$ cat src/rtl/conv_job_launcher.sv
// conv_job_launcher: Avalon-MM master that programs convController.
// It latches a six-word job descriptor, writes config registers 1..6,
// writes register 0 to start the controller, then polls register 0
// until bit0 (busy) reads back 0. It also stops polling once MAX_POLLS
// busy reads have been seen, unless MAX_POLLS is 0.
//
// Bus handshake (valid/ready): m_read or m_write acts as "valid" together
// with m_address/m_writedata. !m_waitrequest acts as "ready". The master
// holds a command unchanged until a rising edge where m_waitrequest=0;
// that edge is the transfer. For reads, m_readdata is sampled on that edge.
// m_read and m_write are never high together. The bus is idle in IDLE
// and GAP.
//
// state_dbg exposes the FSM state: 0=IDLE 1=CFG 2=GO 3=GAP 4=POLL.
module conv_job_launcher #(
  parameter int POLL_GAP  = 16,
  parameter int MAX_POLLS = 4096,
  parameter int START_GAP = 2
) (
  input  logic        clk,
  input  logic        reset,
  input  logic        job_start,
  input  logic [31:0] job_in_base,
  input  logic [31:0] job_flt_base,
  input  logic [31:0] job_out_base,
  input  logic [31:0] job_depth,
  input  logic [31:0] job_nfilt,
  input  logic [31:0] job_width,
  output logic        job_busy,
  output logic        job_done,
  output logic        job_timeout,
  output logic [2:0]  m_address,
  output logic        m_read,
  output logic        m_write,
  output logic [31:0] m_writedata,
  input  logic [31:0] m_readdata,
  input  logic        m_waitrequest,
  output logic [2:0]  state_dbg
);

  typedef enum logic [2:0] {
    S_IDLE = 3'd0,
    S_CFG  = 3'd1,
    S_GO   = 3'd2,
    S_GAP  = 3'd3,
    S_POLL = 3'd4
  } state_t;

  state_t      state;
  logic [2:0]  idx;
  logic [31:0] gap_cnt;
  logic [31:0] poll_cnt;

  // Job descriptor, frozen for the whole job.
  logic [31:0] d_in_base;
  logic [31:0] d_flt_base;
  logic [31:0] d_out_base;
  logic [31:0] d_depth;
  logic [31:0] d_nfilt;
  logic [31:0] d_width;

  logic [2:0]  next_idx;
  logic [31:0] next_word;
  logic [31:0] poll_next;
  logic        timeout_hit;
  logic        unused_readdata;

  assign state_dbg       = state;
  assign unused_readdata = ^m_readdata[31:1];

  // Select the descriptor word for the next register index.
  // Also compute the saturating poll count and the timeout condition.
  always_comb begin
    next_idx  = idx + 3'd1;
    next_word = 32'd0;
    case (next_idx)
      3'd1:    next_word = d_in_base;
      3'd2:    next_word = d_flt_base;
      3'd3:    next_word = d_out_base;
      3'd4:    next_word = d_depth;
      3'd5:    next_word = d_nfilt;
      3'd6:    next_word = d_width;
      default: next_word = 32'd0;
    endcase
    poll_next   = (poll_cnt == 32'hFFFF_FFFF) ? poll_cnt : poll_cnt + 32'd1;
    timeout_hit = (MAX_POLLS != 0) && (poll_next >= 32'(MAX_POLLS));
  end

  // Launcher FSM. All bus and status outputs are registered here.
  always_ff @(posedge clk or posedge reset) begin
    if (reset) begin
      state       <= S_IDLE;
      idx         <= 3'd0;
      gap_cnt     <= 32'd0;
      poll_cnt    <= 32'd0;
      d_in_base   <= 32'd0;
      d_flt_base  <= 32'd0;
      d_out_base  <= 32'd0;
      d_depth     <= 32'd0;
      d_nfilt     <= 32'd0;
      d_width     <= 32'd0;
      job_busy    <= 1'b0;
      job_done    <= 1'b0;
      job_timeout <= 1'b0;
      m_address   <= 3'd0;
      m_read      <= 1'b0;
      m_write     <= 1'b0;
      m_writedata <= 32'd0;
    end else begin
      job_done    <= 1'b0;
      job_timeout <= 1'b0;
      case (state)
        S_IDLE: begin
          m_read      <= 1'b0;
          m_write     <= 1'b0;
          m_address   <= 3'd0;
          m_writedata <= 32'd0;
          // A start arriving while a done/timeout pulse is visible is dropped.
          if (job_start && !job_done && !job_timeout) begin
            d_in_base   <= job_in_base;
            d_flt_base  <= job_flt_base;
            d_out_base  <= job_out_base;
            d_depth     <= job_depth;
            d_nfilt     <= job_nfilt;
            d_width     <= job_width;
            idx         <= 3'd1;
            poll_cnt    <= 32'd0;
            job_busy    <= 1'b1;
            m_write     <= 1'b1;
            m_address   <= 3'd1;
            m_writedata <= job_in_base;
            state       <= S_CFG;
          end
        end
        S_CFG: begin
          if (!m_waitrequest) begin
            if (idx == 3'd6) begin
              m_address   <= 3'd0;
              m_writedata <= 32'd0;
              state       <= S_GO;
            end else begin
              idx         <= next_idx;
              m_address   <= next_idx;
              m_writedata <= next_word;
            end
          end
        end
        S_GO: begin
          if (!m_waitrequest) begin
            m_write     <= 1'b0;
            m_address   <= 3'd0;
            m_writedata <= 32'd0;
            gap_cnt     <= 32'(START_GAP);
            state       <= S_GAP;
          end
        end
        S_GAP: begin
          if (gap_cnt == 32'd0) begin
            m_read    <= 1'b1;
            m_address <= 3'd0;
            state     <= S_POLL;
          end else begin
            gap_cnt <= gap_cnt - 32'd1;
          end
        end
        S_POLL: begin
          if (!m_waitrequest) begin
            m_read <= 1'b0;
            if (!m_readdata[0]) begin
              job_done <= 1'b1;
              job_busy <= 1'b0;
              state    <= S_IDLE;
            end else begin
              poll_cnt <= poll_next;
              if (timeout_hit) begin
                job_timeout <= 1'b1;
                job_busy    <= 1'b0;
                state       <= S_IDLE;
              end else begin
                gap_cnt <= 32'(POLL_GAP);
                state   <= S_GAP;
              end
            end
          end
        end
        default: begin
          m_read  <= 1'b0;
          m_write <= 1'b0;
          state   <= S_IDLE;
        end
      endcase
    end
  end

endmodule

$ cat config.mk
export PLATFORM = asap7
export DESIGN_NAME = conv_job_launcher
export DESIGN_NICKNAME = d
export VERILOG_FILES = /design/src/rtl/conv_job_launcher.sv
export SDC_FILE = /design/constraint.sdc
export NUM_CORES = 1
export LEC_CHECK = 0
export CAP_MARGIN = 20
export CORE_MARGIN = 1
export CORE_UTILIZATION = 58
export CORNER = BC
export CTS_CLUSTER_DIAMETER = 5
export CTS_CLUSTER_SIZE = 14
export DETAILED_ROUTE_END_ITERATION = 8
export DONT_BUFFER_PORTS = 1
export PLACE_DENSITY_LB_ADDON = 0.08
export SYNTH_ARGS = -nofsm -noshare
export SYNTH_HDL_FRONTEND = slang
export SYNTH_SLANG_ARGS = --single-unit
$ cat constraint.sdc
# times in ps, capacitances in fF
create_clock -name clk -period 733 [get_ports clk]
set_input_delay 146.6 -clock clk [delete_from_list [all_inputs] [get_ports clk]]
set_output_delay 146.6 -clock clk [all_outputs]
set_load 10 [all_outputs]
## Yosys cells after proc, flatten, opt, wreduce, memory -nomap -nowiden

Cells that the tools add are included.

- Bits of input ports: 228
- Output and inout bits: 43
- Register bits after elaboration: 302
- Word-level logic and storage cells: 121

- Equal/unequal tests: 23
- Add/sub/neg operators: 3
- Bitwise logic cells: 2
- Reductions and logical operators: 23
- Muxes and demuxes: 52
- Magnitude comparators: 1

Operators by type and width:

| operator | count |
|---|---|
| $mux W32 | 13 |
| $pmux W32 S3 | 2 |
| $pmux W32 S6 | 1 |
| $pmux W32 S2 | 1 |
| $mux W3 | 12 |
| $add A32 B1 Y32 const B | 1 |
| $eq A32 B32 Y1 const B | 1 |
| $ge A32 B13 Y1 const B | 1 |
| $logic_not A32 Y1 | 1 |
| $sub A32 B1 Y32 const B | 1 |
| $ne A2 B2 Y1 const B | 10 |
| $reduce_and A4 Y1 | 4 |
| $eq A3 B3 Y1 const B | 5 |
| $mux W1 | 15 |
| $pmux W3 S5 | 1 |
| $eq A3 B2 Y1 const B | 4 |
| $pmux W3 S4 | 1 |
| $reduce_and A6 Y1 | 2 |
| $eq A3 B1 Y1 const B | 2 |
| $pmux W1 S3 | 2 |
| $pmux W3 S2 | 1 |
| $reduce_and A3 Y1 | 2 |
| $reduce_bool A3 Y1 | 2 |
| $mux W2 | 2 |
| 12 further kinds | 17 |

## Depth between registers and ports, before layout

Gate-level depths: netlist of the first run.

- Depth after elaboration: 7
- Depth in mapped cells: 13
- Mapped depth without buffers: 9

## Worst setup path after synthesis of the first run

No wires, ideal clock.

- Path type: register to register
- Start: register poll_cnt[0]
- End: register gap_cnt[22]
- Clock period less this slack: 329.7 ps
- Required time: 718.3 ps
- Setup slack: 403.3 ps
- Buffers on the path: 4
- Arrival: 315.1 ps
- Setup time: 14.7 ps
- Stages on the path, launching flop included: 14
- Cells stage by stage: DFFASRHQNx1 OR3x1 BUFx2 OR3x1 BUFx6f OR4x2 OA21x2 OA211x2 AND4x1 AO21x1 BUFx6f BUFx12f OAI21x1 AO22x2

- Word-level cells in the longest chain between the ends: 5
- Elaborated cells on any way between the ends: 6
- Those cells by class: add/sub: 1; order compare: 1; eq/ne: 2; mux: 1; reduce/logical: 1

Ends and longest elaborated chain:

| what | RTL line | RTL |
|---|---|---|
| from (decl) | 52 | `logic [31:0] poll_cnt;` |
| from (signal assigned) | 174 | `poll_cnt <= poll_next;` |
| $add A32 B1 Y32 / $eq A32 B32 Y1 (equally long branches) | 85 | `poll_next = (poll_cnt == 32'hFFFF_FFFF) ? poll_cnt : poll_cnt + 32'd1;` |
| $mux W32 * | 85 |  |
| $ge A32 B13 Y1 * | 86 | `timeout_hit = (MAX_POLLS != 0) && (poll_next >= 32'(MAX_POLLS));` |
| $ne A2 B2 Y1 (no line) * | -- |  |
| $reduce_and A6 Y1 (no line) * | -- |  |
| to (signal assigned) | 153 | `gap_cnt <= 32'(START_GAP);` |
| to (signal assigned) | 163 | `gap_cnt <= gap_cnt - 32'd1;` |
| to (signal assigned) | 180 | `gap_cnt <= 32'(POLL_GAP);` |
| to (decl) | 51 | `logic [31:0] gap_cnt;` |

Every way passes the cells marked *; elsewhere a longest branch is shown, timed or not.
A chain may end at the register's enable or synchronous reset.

## Worst setup path in the final report of the first run

- Start: register poll_cnt[0]
- End: register gap_cnt[7]

The elaborated chain is that of the path after synthesis.

==> flow_summary.json, run 1 <==
{
  "io_pins": 271,
  "async_flop_share_pct": 100,
  "hpwl_mm": 3.34,
  "drt_iter0_drc": 506,
  "grt_pass1_vias": 13500,
  "fin_hold_ws_ps": 38.8,
  "min_period_ps": 499,
  "pre_cts_ws_ps": 253,
  "cts.sinks": 302,
  "design_area_sq_um": 250,
  "ir_worst_vdd_mv": 3.83,
  "crit_type": "reg -> reg",
  "cts-resized-gates": 0,
  "crit_path_end_kind": "flop",
  "cp.required_ps": 792,
  "timing.final.hold_violations": 0,
  "nFillCells": 1981,
  "fin_worst_skew_ps": 6.87,
  "cts-root-buf": "BUFx4",
  "syn2layout_area_growth_pct": 9.55,
  "dr.pass1.iters": 4,
  "cp-start-kind": "flop",
  "most-common-layout-cells": "302 x DFFASRHQNx1, 302 x TIEHIx1, 255 x OA21x2, 209 x NAND2x1, 102 x OAI22x1",
  "wl_mm": 5.16,
  "start_util_pct": 58.6,
  "ant_nets": 0,
  "clk_latency_ps": 78,
  "vias": 15500,
  "wire_per_inst_um": 2.75,
  "cts_setup_buffers": 0,
  "power_density_mw_per_mm2": 14000,
  "fmax_mhz": 2010,
  "postPlaceCellArea_sq_um": 238,
  "grt_max_degree": 118,
  "drc": 0,
  "post-route-period-util_pct": 68.0,
  "core_sq_um": 390,
  "critPathMaxFanout": 24,
  "setup_viol_count_final": 0,
  "cts_buffers": 43,
  "drive_gt1_share_pct": 24.5,
  "track_usage_pct": 12.8,
  "cts.path.max_buffers": 3,
  "maxSlewViolCount": 0,
  "maxCapViolations": 0,
  "gr-total-overflow": 0,
  "die_x_um": 21.8,
  "grt_first_pass_wirelength_mm": 7.74,
  "yosys.cell_types.count": 42,
  "cts_tree": "done",
  "yosysSeqAreaShare_pct": 50.2,
  "avgSynthCellArea_sq_um": 0.158,
  "dieArea_sq_um": 477,
  "finalPower_mw": 3.51,
  "cp.arrival_ps": 558,
  "ys_ff_latch": 302,
  "status": "complete, no violations",
  "vias_per_cell": 8.24,
  "worst_pin_slew_ps": 294,
  "synthFlopType": "DFFASRHQNx1",
  "rsz0062_at_grt": "false",
  "antennaDiodeCount": 0,
  "place_congestion": 0.569,
  "cts_htree_levels": 2,
  "die_h_um": 21.8,
  "row_count": 73,
  "final_nets": 1925,
  "syn_inst": 1448,
  "synth_area_sq_um": 228,
  "setup_tns_ps": 0,
  "yosysWarnings": 1,
  "timing.final.ws_setup_ps": 234,
  "power_leakage_nw": 117,
  "portBuffers": 0,
  "clk_pin_slew_ps": 13,
  "max_slew_margin_pct": 8.18,
  "cts_hold_buf": 0,
  "hp-class": "reg -> reg"
}
[final cells by class]
| class | instances | area (sq um) | share of cell area, % |
|---|---|---|---|
| Sequential cell | 302 | 114 | 45.8 |
| Multi-Input combinational cell | 960 | 101 | 40.6 |
| Clock inverter | 24 | 2.29 | 0.916 |
| Inverter | 72 | 3.18 | 1.27 |
| Timing Repair Buffer | 16 | 1.98 | 0.793 |
| Clock buffer | 53 | 9.10 | 3.64 |
| Tie cell | 302 | 13.2 | 5.28 |
| Tap cell | 146 | 4.26 | 1.70 |
[stage by stage]
step / util [%] / instances
4_1_cts: 64.1 / 1874
3_5_place_dp: 61.2 / 1797
2_1_floorplan: - / 1749
3_3_place_gp: 61.1 / 1795
5_1_grt: 64.2 / 1875
6_report: 64.2 / 1875
[cell families after synthesis]
group,synth area share [%]
compound gates,27.8
buf+inv,5.38
flops,50.2
simple gates,16.3
other cells,0.0192
xor+xnor,0.351
[power by group]
part | switching [mW] | internal (mW)
combinational | 0.895 | 0.777
sequential | 0.240 | 0.989
clock | 0.269 | 0.341
[registers in the layout (all words and copies together), names as in the netlist]
signal	cells
d_depth	32
poll_cnt	32
d_flt_base	32
d_in_base	32
d_out_base	32
d_width	32
m_address	3
gap_cnt	32
m_read	1
job_done	1
job_timeout	1
state_dbg	3
idx	3
m_write	1
job_busy	1
d_nfilt	32
m_writedata	32
[metal layers]
layer / global-route usage [%] / vias to the layer above / wire length (um)
M1: - / 5314 / -
M5: 5.46 / 2 / 349
M7: 0 / - / 0
M3: 22.9 / 1177 / 2290
M2: 30.9 / 8698 / 1800
M4: 4.76 / 261 / 714
M6: 0 / 0 / 0
[worst max-delay path, stage by stage, from the launching register on]
cell and delay (ps):
DFFASRHQNx1 55, OR3x1 48, NOR3x1 40, AND4x1 87, NOR3x1 32, OA221x2 34, AND4x1 18, AO21x1 49
BUFx3 48, OA211x2 37, INVx1 7
[final timing paths]
path / from / to / slack [ps] / cells past startpoint
setup reg to reg: poll_cnt[0]$_DFFE_PP0P_ / gap_cnt[7]$_DFFE_PP0P_ / 234 / 10
min in group asynchronous: reset / job_done$_DFF_PP0_ / 83 / 1
setup / recovery: poll_cnt[0]$_DFFE_PP0P_ / gap_cnt[7]$_DFFE_PP0P_ / 234 / 10
hold reg to reg: m_address[1]$_DFFE_PP0P_ / m_address[1]$_DFFE_PP0P_ / 39 / 1
hold / removal: m_address[1]$_DFFE_PP0P_ / m_address[1]$_DFFE_PP0P_ / 39 / 1
max in group asynchronous: reset / m_writedata[7]$_DFFE_PP0P_ / 503 / 2
[synthesized netlist by cell type, types with 2 or more instances]
library cell | count | area [sq um]
AO21x2 | 8 | 0.816
AND3x1 | 33 | 2.89
INVx1 | 72 | 3.15
AOI22x1 | 7 | 1.02
NOR2x1 | 18 | 1.57
BUFx12f | 3 | 0.787
AO221x1 | 33 | 4.81
NAND3x1 | 3 | 0.481
AO21x1 | 49 | 4.29
AND4x1 | 9 | 0.919
DFFASRHQNx1 | 302 | 114
OA211x2 | 4 | 0.467
NOR3x1 | 6 | 0.962
OAI22x1 | 102 | 14.9
AO31x2 | 3 | 0.700
AO32x1 | 3 | 0.350
AOI21x1 | 24 | 2.80
OA21x2 | 255 | 26.0
BUFx6f | 4 | 0.583
BUFx2 | 104 | 7.58
OA22x2 | 2 | 0.292
OR5x1 | 2 | 0.233
OR4x1 | 10 | 1.02
OR3x1 | 72 | 6.30
AND2x2 | 25 | 2.19
OAI21x1 | 42 | 4.90
XNOR2x2 | 4 | 0.642
OR4x2 | 2 | 0.233
NAND2x1 | 209 | 18.3
AND5x1 | 5 | 0.583
BUFx3 | 2 | 0.175
AO22x2 | 3 | 0.437
AOI221x1 | 3 | 0.612
OR2x2 | 17 | 1.49
(Power assumes the default switching activity.)
==> inputs of run 2 (changes only) <==
--- a/config.mk
+++ b/config.mk
@@ -7,7 +7,7 @@
 export LEC_CHECK = 0
 export CAP_MARGIN = 20
 export CORE_MARGIN = 1
-export CORE_UTILIZATION = 58
+export CORE_UTILIZATION = 60
 export CORNER = BC
 export CTS_CLUSTER_DIAMETER = 5
 export CTS_CLUSTER_SIZE = 14
==> constraint.sdc (replaced) <==
# times in ps, capacitances in fF
create_clock -name clk -period 470 [get_ports clk]
set_input_delay 94 -clock clk [delete_from_list [all_inputs] [get_ports clk]]
set_output_delay 94 -clock clk [all_outputs]
set_load 10 [all_outputs]
==> run 2 against run 1 <==
Total power rose by 55%. Critical path depth did not move. Count of clock-buffer cells in the layout rose by 2. Utilization rose by 3.4 points. Flip-flop and latch count did not move. Via count rose by 0.99%. Non-clock buffer count rose by 18. Final area rose by 0.71%. Clock skew fell by 0.30 ps. Sequential share of layout area fell by 0.32 points. Hold slack got worse by 26 ps. Die area fell by 3.0%. Critical endpoint is now gap_cnt[8]$_DFFE_PP0P_.
==> flow_summary.json, run 2 (synthesis gave the netlist of run 1 again) <==
{
  "clk_pin_slew_ps": 11,
  "hpwl_mm": 3.36,
  "timing.final.hold_violations": 0,
  "post-route-period-util_pct": 91.0,
  "min_period_ps": 427,
  "slowest_delay_ps": 59,
  "status": "complete, no violations",
  "fin_hold_ws_ps": 12.8,
  "cp.required_ps": 538,
  "cts_tree": "done",
  "rsz0062_at_grt": "false",
  "worst_pin_slew_ps": 305,
  "final_nets": 1941,
  "fmax_mhz": 2340,
  "syn2layout_area_growth_pct": 10.3,
  "io_pins": 271,
  "setup_tns_ps": 0,
  "cts_htree_levels": 2,
  "wl_mm": 5.11,
  "maxSlewViolCount": 0,
  "critPathMaxFanout": 14,
  "cts.path.max_buffers": 3,
  "hp-class": "in -> async",
  "most-common-layout-cells": "302 x DFFASRHQNx1, 302 x TIEHIx1, 255 x OA21x2, 209 x NAND2x1, 102 x OAI22x1",
  "pwr-share-seq_pct": 35.3,
  "crit_path_end_kind": "flop",
  "die_h_um": 21.5,
  "ant_nets": 0,
  "grt_first_pass_wirelength_mm": 7.66,
  "gr-total-overflow": 0,
  "power_density_mw_per_mm2": 21600,
  "track_usage_pct": 13.1,
  "cts_buffers": 41,
  "cts-resized-gates": 0,
  "ff2ff_path_depth": 10,
  "wire_per_inst_um": 2.71,
  "switchingPower_mw": 2.17,
  "drt_iter0_drc": 497,
  "fin_worst_skew_ps": 6.57,
  "row_count": 71,
  "grt_pass1_vias": 13600,
  "cts-root-buf": "BUFx4",
  "cts_setup_buffers": 0,
  "vias": 15600,
  "drive_gt1_share_pct": 25.1,
  "cts.sinks": 302,
  "power_leakage_nw": 120,
  "portBuffers": 0,
  "swShare_pct": 40.0,
  "vias_per_cell": 8.28,
  "drc": 0,
  "place_congestion": 0.578,
  "dr.pass1.iters": 4,
  "grt_max_degree": 136,
  "die_x_um": 21.5,
  "clk_latency_ps": 77,
  "max_slew_margin_pct": 4.69,
  "cp-start-kind": "flop",
  "clock_power_share_pct": 16.8,
  "dieArea_sq_um": 462,
  "ir_worst_vdd_mv": 6.69,
  "start_util_pct": 61.2,
  "antennaDiodeCount": 0,
  "maxCapViolations": 0,
  "setup_viol_count_final": 0,
  "core_sq_um": 373,
  "rrSetupSlack_ps": 43,
  "crit_type": "reg -> reg",
  "slowest_stage": "OR4x2",
  "cpMostUsedCell": "OR3x1",
  "p_int_mw": 3.26,
  "cp_cell_sequence": "OR3x1 > OR3x1 > OR4x2 > OR2x2 > AOI221x1 > AND4x1 > AO21x1 > BUFx3 > OAI21x1 > AO32x1",
  "p_comb_share_pct": 48.0,
  "cp.arrival_ps": 496,
  "cts_hold_buf": 0
}
## run 2: cell count changes in the layout (fill, tap and decap cells not counted), sizes merged
cell     previous run  this run
BUF                69        89
CKINVDC             1         2
INV                95        88
## run 2: power by group through the flow
stage / clock [mW] / sequential (mW) / combinational (mW)
2_1_floorplan: 0 / 1.90 / 2.44
4_1_cts: 0.918 / 1.92 / 2.59
5_1_grt: 0.952 / 1.94 / 2.70
6_report: 0.911 / 1.92 / 2.61
3_3_place_gp: 0 / 1.93 / 2.55
3_5_place_dp: 0 / 1.93 / 2.58
## run 2: critical path, delay by kind of cell (launching register included)
| family | cells | cell delay, ps |
|---|---|---|
| AOI/OAI and AO/OA | 4 | 93 |
| DFF | 1 | 54 |
| and+or+nand+nor | 5 | 222 |
| buffers and inverters | 1 | 36 |
## run 2: worst paths after layout
kind | from | endpoint
max in group asynchronous | reset | d_nfilt[11]$_DFFE_PP0P_
max reg2reg | poll_cnt[0]$_DFFE_PP0P_ | gap_cnt[8]$_DFFE_PP0P_
min | reset | d_flt_base[21]$_DFFE_PP0P_
min in group clk | m_readdata[0] | job_done$_DFF_PP0_
max | poll_cnt[0]$_DFFE_PP0P_ | gap_cnt[8]$_DFFE_PP0P_
min reg2reg | m_address[1]$_DFFE_PP0P_ | m_address[1]$_DFFE_PP0P_
## run 2: area by class of cell
type / count / area (sq um)
Sequential cell: 302 / 114
Clock buffer: 55 / 8.98
Timing Repair Buffer: 34 / 4.20
Multi-Input combinational cell: 960 / 101
Fill cell: 1910 / 121
Clock inverter: 18 / 2.04
Tap cell: 142 / 4.14
Tie cell: 302 / 13.2
Inverter: 72 / 3.22
## run 2: stage by stage
stage / std cells / util [%] / total power [mW] / area (sq um) / setup slack (ps)
floorplan: 1749 / - / 4.33 / 241 / 91.4
global placement: 1811 / 64.5 / 4.48 / 240 / 57.7
detailed placement: 1811 / 64.5 / 4.51 / 240 / 52.8
CTS: 1884 / 67.5 / 5.42 / 251 / 49.2
global route: 1885 / 67.6 / 5.59 / 252 / 32.4
finish: 1885 / 67.6 / 5.44 / 252 / 42.5
## run 2: layer usage
layer,wire (um),vias up,track usage [%]
M1,-,5344,-
M2,1630,8754,30.5
M3,2300,1250,23.9
M4,827,247,5.75
M5,349,10,5.35
M6,1,0,0
M7,0,-,0
==> inputs of run 3 (changes only) <==
--- a/config.mk
+++ b/config.mk
@@ -5,6 +5,7 @@
 export SDC_FILE = /design/constraint.sdc
 export NUM_CORES = 1
 export LEC_CHECK = 0
+export ABC_AREA = 1
 export CAP_MARGIN = 20
 export CORE_MARGIN = 1
 export CORE_UTILIZATION = 60
==> run 3 against run 2 <==
Total power grew 5.8%. Area after synthesis is 12% higher. Final cell count is 23% higher. Highest routed layer unchanged. First-iteration DRC count rose by 30%. Setup slack better by 23 ps. Critical path depth increased by 3. Maximum frequency rose by 5.8%.
==> flow_summary.json, run 3 <==
{
  "status": "complete, no violations",
  "io_pins": 271,
  "instances_no_fill": 2315,
  "yosys.cell_types.count": 32,
  "slowest_delay_ps": 61,
  "place_congestion": 0.601,
  "fmax_mhz": 2470,
  "wire_per_inst_um": 2.49,
  "cts_tree": "done",
  "avgSynthCellArea_sq_um": 0.137,
  "async_flop_share_pct": 100,
  "fin_worst_skew_ps": 6.50,
  "drc": 0,
  "dieArea_sq_um": 511,
  "maxCapViolations": 0,
  "switchingPower_mw": 2.56,
  "power_leakage_nw": 126,
  "worst_pin_slew_ps": 308,
  "ant_nets": 0,
  "cts_setup_buffers": 0,
  "cts_buffers": 46,
  "hp-class": "in -> async",
  "cp.required_ps": 531,
  "critPathMaxFanout": 28,
  "final_common_cell": "NOR2x1",
  "vias_per_cell": 7.51,
  "slowest_stage": "DFFASRHQNx1",
  "dr.pass1.iters": 4,
  "cts_htree_levels": 2,
  "grt_first_pass_wirelength_mm": 8.70,
  "most-common-layout-cells": "341 x NOR2x1, 302 x DFFASRHQNx1, 302 x TIEHIx1, 294 x INVx1, 217 x AO21x1",
  "antennaDiodeCount": 0,
  "swShare_pct": 44.5,
  "yosysWarnings": 1,
  "synth_area_sq_um": 255,
  "pre_cts_ws_ps": 78.9,
  "gr-total-overflow": 0,
  "max_slew_margin_pct": 3.76,
  "maxSlewViolCount": 0,
  "cp_cell_sequence": "NOR2x2 > NAND2x2 > NOR2x2 > NAND2x2 > NOR2x2 > AOI21x1 > NAND2x1 > NOR3x1 > NAND3x1 > OAI21x1 > BUFx6f > NAND3x1 > NAND2x2",
  "yosysSeqAreaShare_pct": 44.9,
  "clk_pin_slew_ps": 14,
  "drive_gt1_share_pct": 9.15,
  "cts-root-buf": "BUFx4",
  "clk_latency_ps": 80,
  "syn2layout_area_growth_pct": 10.2,
  "ys_top_cells_by_area": "DFFASRHQNx1 45%, NOR2x1 12%, AO21x1 7.5%, INVx1 5.1%, OAI21x1 4.3%",
  "setup_viol_count_final": 0,
  "syn_inst": 1862,
  "wl_mm": 5.75,
  "yosysMostFrequentCell": "NOR2x1",
  "hpwl_mm": 4.04,
  "cts_hold_buf": 0,
  "min_period_ps": 404,
  "p_int_mw": 3.19,
  "grt_pass1_vias": 15400,
  "die_x_um": 22.6,
  "clock_power_share_pct": 18.3,
  "synth_top_area_share_pct": 44.9,
  "cts.path.max_buffers": 3,
  "timing.final.hold_violations": 0,
  "ys_ff_latch": 302,
  "timing.final.ws_setup_ps": 65.8,
  "post-route-period-util_pct": 86.0,
  "p_comb_share_pct": 47.6,
  "cts.sinks": 302,
  "vias": 17400,
  "setup_tns_ps": 0,
  "cp.arrival_ps": 465,
  "final_nets": 2354,
  "portBuffers": 0,
  "synth_top_area_cell": "DFFASRHQNx1",
  "cts-resized-gates": 0,
  "row_count": 76,
  "ir_worst_vdd_mv": 7.49,
  "crit_path_end_kind": "flop",
  "drt_iter0_drc": 648,
  "rsz0062_at_grt": "false",
  "dp_cells": 2230,
  "track_usage_pct": 13.5,
  "power_density_mw_per_mm2": 20500,
  "finalPower_mw": 5.75,
  "die_h_um": 22.6,
  "pwr-share-seq_pct": 34.2,
  "grt_max_degree": 128,
  "cp-start-kind": "flop",
  "synthFlopType": "DFFASRHQNx1",
  "core_sq_um": 422,
  "synthTopCellsByCount": "342 x NOR2x1, 302 x DFFASRHQNx1, 295 x INVx1",
  "start_util_pct": 60.3,
  "crit_type": "reg -> reg"
}
==> run 3: cell type report <==
type                    instances  area [sq um]
fillers                      2334           142
multi-input cells            1154           118
flip-flops and latches        302           114
tie cells                     302          13.2
inverters                     295          13.0
clock buffers                  53          9.35
clock inverters                32          5.29
well taps                     152          4.43
repair buffers                 25          2.71
==> run 3: per-stage QoR <==
step | util, % | hold slack [ps] | cell area [sq um]
floorplan | - | 36.9 | 268
global placement | 63.0 | 39.6 | 266
detailed placement | 63.0 | 39.5 | 266
CTS | 66.5 | 11.2 | 281
global route | 66.5 | 7.53 | 281
finish | 66.5 | 8.97 | 281
==> run 3: worst max-delay path, delay by kind of cell (launching register included) <==
family / cells / cell delay (ps)
flops: 1 / 61
buf+inv: 1 / 34
compound gates: 2 / 66
simple gates: 10 / 203
==> run 3: final timing paths <==
path | from | end | slack [ps] | cells past startpoint
setup / recovery | poll_cnt[0]$_DFFE_PP0P_ | gap_cnt[31]$_DFFE_PP0P_ | 66 | 13
hold / removal | reset | d_nfilt[22]$_DFFE_PP0P_ | 9 | 1
setup reg to reg | poll_cnt[0]$_DFFE_PP0P_ | gap_cnt[31]$_DFFE_PP0P_ | 66 | 13
hold reg to reg | m_writedata[6]$_DFFE_PP0P_ | m_writedata[6]$_DFFE_PP0P_ | 40 | 1
max in group asynchronous | reset | m_writedata[11]$_DFFE_PP0P_ | 333 | 2
min in group clk | job_out_base[16] | d_out_base[16]$_DFFE_PP0P_ | 14 | 1
==> run 3: power groups by stage <==
stage	clock [mW]	sequential (mW)	combinational, mW
2_1_floorplan	0	1.93	2.54
3_3_place_gp	0	1.97	2.68
3_5_place_dp	0	1.98	2.71
4_1_cts	1.06	1.96	2.72
5_1_grt	1.09	1.99	2.85
6_report	1.05	1.97	2.73
==> run 3: per-layer routing <==
layer	share of wire, %	up-vias	routed length [um]	global-route usage, %
M2	35	9478	2020	34.1
M1	-	6324	-	-
M5	5.5	12	317	4.56
M4	19	233	1070	7.24
M6	0.017	0	1	0
M7	0	-	0	0
M3	41	1341	2350	22.1
==> run 3: cells by family (layout without fill, tap and decap cells) <==
| logic type | after synthesis | in the layout | share of synthesized area, % |
|---|---|---|---|
| AOI/OAI and AO/OA | 519 | 519 | 22.2 |
| DFF | 302 | 302 | 44.9 |
| other | 1 | 302 | 0.0172 |
| buffers and inverters | 405 | 405 | 8.67 |
| xor gates and xnor gates | 5 | 5 | 0.315 |
| and+or+nand+nor | 630 | 630 | 23.8 |
